--- src/rtl/cl_seq.sv ---
// Bit-serial logic sequencer: feeds operand bits LSB first to an external
// 1-bit logic unit and assembles its returned bits into result.
//
// state | meaning
// ------+-------------------------------------------------------------
// IDLE  | waiting for start; operands and result hold
// RUN   | one bit per cycle through the external unit, k = bit index
// DONE  | result complete; done pulses for this single cycle
module cl_seq #(
    parameter int WIDTH = 8
) (
    input  logic             clk,
    input  logic             reset,
    input  logic             start,
    input  logic [1:0]       op,
    input  logic [WIDTH-1:0] a,
    input  logic [WIDTH-1:0] b,
    output logic             busy,
    output logic             done,
    output logic [WIDTH-1:0] result,
    output logic             cl_a,
    output logic             cl_b,
    output logic [1:0]       cl_s,
    input  logic             cl_y
);

    localparam int KW = (WIDTH > 1) ? $clog2(WIDTH) : 1;
    localparam logic [KW-1:0] K_LAST = KW'(WIDTH - 1);

    typedef enum logic [1:0] {
        IDLE = 2'b00,
        RUN  = 2'b01,
        DONE = 2'b10
    } state_t;

    state_t           state;
    state_t           state_nxt;
    logic [KW-1:0]    k;
    logic [WIDTH-1:0] a_reg;
    logic [WIDTH-1:0] b_reg;
    logic [1:0]       op_reg;

    always_ff @(posedge clk) begin
        if (reset) begin
            state <= IDLE;
        end else begin
            state <= state_nxt;
        end
    end

    always_comb begin
        state_nxt = state;
        busy      = 1'b0;
        done      = 1'b0;
        cl_a      = 1'b0;
        cl_b      = 1'b0;
        cl_s      = 2'b00;
        case (state)
            IDLE: begin
                if (start) begin
                    state_nxt = RUN;
                end
            end
            RUN: begin
                busy = 1'b1;
                cl_a = a_reg[k];
                cl_b = b_reg[k];
                cl_s = op_reg;
                if (k == K_LAST) begin
                    state_nxt = DONE;
                end
            end
            DONE: begin
                busy      = 1'b1;
                done      = 1'b1;
                state_nxt = IDLE;
            end
            default: begin
                state_nxt = IDLE;
            end
        endcase
    end

    // k is cleared on the last bit so it never leaves 0..WIDTH-1,
    // even when WIDTH is not a power of two.
    always_ff @(posedge clk) begin
        if (reset) begin
            k      <= '0;
            a_reg  <= '0;
            b_reg  <= '0;
            op_reg <= 2'b00;
            result <= '0;
        end else begin
            if (state == IDLE && start) begin
                a_reg  <= a;
                b_reg  <= b;
                op_reg <= op;
                k      <= '0;
            end else if (state == RUN) begin
                result[k] <= cl_y;
                if (k == K_LAST) begin
                    k <= '0;
                end else begin
                    k <= k + 1'b1;
                end
            end
        end
    end

endmodule
--- config.mk ---
export PLATFORM = ihp-sg13g2
export DESIGN_NAME = cl_seq
export DESIGN_NICKNAME = d
export VERILOG_FILES = /design/src/rtl/cl_seq.sv
export SDC_FILE = /design/constraint.sdc
export NUM_CORES = 1
export LEC_CHECK = 0
export BUFFER_PORTS_ARGS = -buffer_cell sg13g2_buf_4
export CORE_ASPECT_RATIO = 1.1
export CORE_MARGIN = 17
export CORE_UTILIZATION = 45
export DETAILED_ROUTE_END_ITERATION = 16
export GPL_TIMING_DRIVEN = 0
export PLACE_DENSITY = 0.68
export SETUP_SLACK_MARGIN = 0.05
export SYNTH_ARGS = -nofsm -noshare
export SYNTH_HDL_FRONTEND = slang
export SYNTH_SLANG_ARGS = --single-unit
--- constraint.sdc ---
create_clock -name clk -period 1 [get_ports clk]
set_clock_uncertainty 0.1 [all_clocks]
set_input_delay 0.2 -clock clk [delete_from_list [all_inputs] [get_ports clk]]
set_output_delay 0.2 -clock clk [all_outputs]
set_load 0.02 [all_outputs]
# After elaboration in Yosys (flattened, before gate mapping)
# Index checks and enable logic that the tools add are counted.
# totals
inputBits	22
regBits	31
output_inout_bits	14
elab_cells	38
# classes
reduce_logical	7
bitwise_logic	1
n_mux	16
n_lt_le_gt_ge	2
addsub	1
n_eq_ne	5
# op_table
operator	n
bitwise mux 8 bit	1
two-way mux 1 bit	7
binary-select mux 1 bit (select 3 bit)	2
two-way mux 2 bit	3
< comparator 3 x 4 -> 1 bit, second input constant	1
!= test 2 bit, second input constant	2
one-hot mux 2 bit (2 select lines)	1
AND reduction 2 bit	2
OR reduction 2 bit	2
adder 3 x 1 -> 3 bit, second input constant	1
demux 1 bit (select 3 bit)	1
equality test 3 bit, second input constant	1
greater-or-equal comparator 3 x 1 -> 1 bit, second input constant	1
two-way mux 3 bit	1
equality test 2 x 1 -> 1 bit, second input constant	1
equality test 2 bit, second input constant	1
logical AND 1 bit	2
logical NOT 2 bit	1
inverter 1 bit	1

# Logic depth before layout (Yosys ltp)
# logic_depth
ltp_word	5
depth_mapped	5
ltp_nobuf	4

# Worst setup path after synthesis
# OpenSTA, ideal clock, no wires.
# synth_timing
path_kind	register -> output
startpoint	register k[1]
endpoint	output port cl_a
stages_incl_launch_ff	6
n_path_buf	1
required_time_ns	0.700
arrival_ns	0.792
path_slack_ns	-0.092
cell_sequence	dfrbpq_1 buf_16 mux2_2 a22oi_1 or2_1 a21oi_1
# synth_between
elab_chain_len	3
# synth_lines
item	line	text
start, declared	38	logic [KW-1:0] k;
start signal, assigned	104	k <= k + 1'b1;
binary-select mux 1 bit (select 3 bit)	66	cl_a = a_reg[k];
two-way mux 1 bit (not written as such)	66	
two-way mux 1 bit	58	case (state)
end, declared	21	output logic cl_a,
# Every way passes these cells. The select of a mux whose other input is x is not followed.

# Final worst setup path
# Same ends and word-level chain as after synthesis.

==> reports/qor_table.md <==
| Metric | Reported |
|:---|:---|
| Outcome | finished, violations left |
| Failing checks | negative setup slack |
| Crit share post-route | 142% |
| Max Freq | 0.704 GHz |
| Worst-path clk slew | 0.04 ns |
| Number of iterations in the first detailed-routing pass | 4 |
| Leftover overflow at the end of global routing | 0 |
| Worst-case clock buffer depth | 2 |
| GPL Wtd Cong | 0.500 |
| Synthesized flop and latch total | 31 |
| Tightest hold margin | 0.0199 ns |
| WL per Instance | 24.4 um |
| Worst slew margin relative to its limit | 89.6% |
| Register-to-register setup slack | -0.32 ns |
| Share of final-layout standard cells stronger than drive strength 1 | 51.4% |
| CTS Root Buffer Type | buf_4 |
| Cts bufs inserted | 9 |
| CTS tree | built |
| Power Density | 583 nW/um^2 |
| Top-area cell type share of the netlist area | 51.0% |
| Data required time at the worst endpoint | 0.70 ns |
| Starting density of the core | 46.6% |
| DRC violation total after the first TritonRoute iteration | 92 |
| Total number of vias | 1550 |
| Layout Nets | 307 |
| Max H-tree Level | 3 |
| DIE AREA | 13300 sq um |
| Hold violation total from the final report | 0 |
| Arr. time, crit path | 1.12 ns |
| Wire length of the first global-routing pass | 10500 um |
| Number of warning messages in the yosys log | 1 |
| Gr usage total | 7.44% |
| DRC Markers | 0 |
| Setup CP Type | flop to output port |
| Type of the most critical hold path | primary input to flop |
| IO Port Bufs | 35 |
| Yosys top cell by area | dfrbpq_1 |
| Number of global-route vias before repair | 1547 |
| Most common flop cell mapped by yosys | dfrbpq_1 |
| Worst-Skew Late Latency | 0.22 ns |
| Die X-Extent | 112 um |
| Gate count of the mapped netlist | 166 |
| Antenna cells | 0 |
| Final Max Slew Viols | 0 |
| Leakage component of the power | 144 nW |
| Worst Hold Launch | reset |
| Count of inserted tapcells | 0 |
| # clock sinks | 31 |
| Core Box Area | 6390 sq um |
| Final setup fails | 36 |
| IR drop worst, VDD | 0.00605 V |
| R2R Path Start | k[1]$_SDFFE_PP0P_ |
| Layout-stage area growth over the synthesis result | 67.6% |
| Fraction of the yosys area taken by sequential cells | 51.0% |
| Avg Vias per Cell | 5.34 |
| Worst path setup slack after routing | -0.420 ns |
| Fin crit period | 1.42 ns |
| Count of max-cap constraint violations | 0 |
| Pins over their fanout limit | 0 |
| Mean instance size in the synthesized netlist | 17.9 sq um |
| Worst Path Max Fanout | 5 |
| Netlist Area Pre-Place | 2980 sq um |
| Pre-CTS setup slack | -0.413 ns |
| Unique cell type count in the Yosys netlist | 31 |
| Cell types occupying the most area after synthesis | dfrbpq_1 (51%), nand2_1 (10%), a21oi_1 (7.6%) |
| Setup repair after global routing missed its margin | yes |
| I/O pin count | 36 |
| Post-detailed-route count of antenna-violating nets | 0 |
| Number of rows in the core area | 22 |
| Slew at the pin closest to its max-slew limit | 0.262 ns |
| DRT Wirelength | 7070 um |
| Largest net degree at the start of global routing | 9 |
| First element of the critical path | k[1]$_SDFFE_PP0P_ |
| CP endpoint kind | output port |
| Quantity of hold-fixing buffers added after cts | 0 |
| CP startpoint kind | flop |
| Half-perimeter wire length of the detailed placement result | 4530 um |
| Initial antenna violation count | 0 |
| Die height | 119 um |
## metrics by stage
| stage | total power, mW | util, % | std cells | instance area, sq um | TNS, ns |
|---|---|---|---|---|---|
| 2_1_floorplan | 1.91 | - | 196 | 3210 | -0.0127 |
| 3_3_place_gp | 2.00 | 58.2 | 231 | 3720 | -0.220 |
| 3_5_place_dp | 2.02 | 59.5 | 242 | 3800 | -5.28 |
| 4_1_cts | 2.83 | 73.0 | 275 | 4660 | -2.20 |
| 5_1_grt | 3.02 | 78.1 | 290 | 4990 | -5.77 |
| 6_report | 2.91 | 78.1 | 290 | 4990 | -3.85 |
## synth_stat cells, types with 3 or more instances
cell type / n
a21oi_1: 25
buf_1: 3
buf_8: 3
dfrbpq_1: 31
mux2_1: 5
nand2_1: 42
nand2b_2: 3
nor2_1: 4
nor2b_1: 6
nor3_1: 5
nor3_2: 3
o21ai_1: 5
## layout make-up
| class | instances | area [sq um] |
|---|---|---|
| multi-input combinational | 122 | 1460 |
| buffer | 9 | 198 |
| clock buffer | 15 | 174 |
| fill | 237 | 1400 |
| timing repair buffer | 79 | 1380 |
| inverter | 2 | 16.3 |
| clock inverter | 1 | 5.44 |
| sequential | 31 | 1530 |
| tie | 31 | 225 |
## timing repair
item | CTS | global route
gates resized for setup | 82 | 39
setup buffers | 17 | 18
setup endpoints to repair | 36 | 35
pin swaps | 31 | 23
## power breakdown
group / switching [mW] / internal [mW]
clock: 0.321 / 0.399
combinational: 0.184 / 0.244
sequential: 0.0208 / 1.74
## worst paths after layout
path / end / cells past startpoint
min reg2reg: a_reg[0]$_SDFFE_PP0P_ / 2
min: k[0]$_SDFFE_PP0P_ / 2
max reg2reg: result[4]$_SDFFE_PP0P_ / 9
max: cl_a / 7
## cell usage in the layout (no fill, tap or decap), types with 6 or more instances in the layout
cell type,count
nor3_2,6
nand2_1,19
buf_16,11
dfrbpq_1,26
buf_2,8
tiehi,31
buf_1,27
buf_8,17
nand2_2,25
a21oi_2,21
buf_4,40
## per-layer routing
layer	part of all wire, %	track usage (%)	vias to the layer above	routed length, um
Metal1	-	-	799	-
Metal2	61	21.6	711	4290
Metal3	36	9.44	40	2580
Metal4	3.0	0.364	0	210
Metal5	0	0	-	0
## cells by family (layout without fill, tap and decap cells)
logic type	after synthesis	in the layout	synth area share [%]
DFF	31	31	51.0
and+or+nand+nor	78	78	22.9
xor gates and xnor gates	3	3	1.46
AOI/OAI and AO/OA	32	32	9.88
muxes	9	9	6.95
buffers and inverters	12	106	7.50
other	1	31	0.244
## worst max-delay path, cell delays in order (launching register included)
cell,delay [ns]
dfrbpq_2,0.23
buf_16,0.09
buf_16,0.07
mux2_2,0.17
a22oi_1,0.08
or2_1,0.10
a21oi_2,0.08
buf_8,0.09
Note: power is estimated with default switching activity, not from simulation.
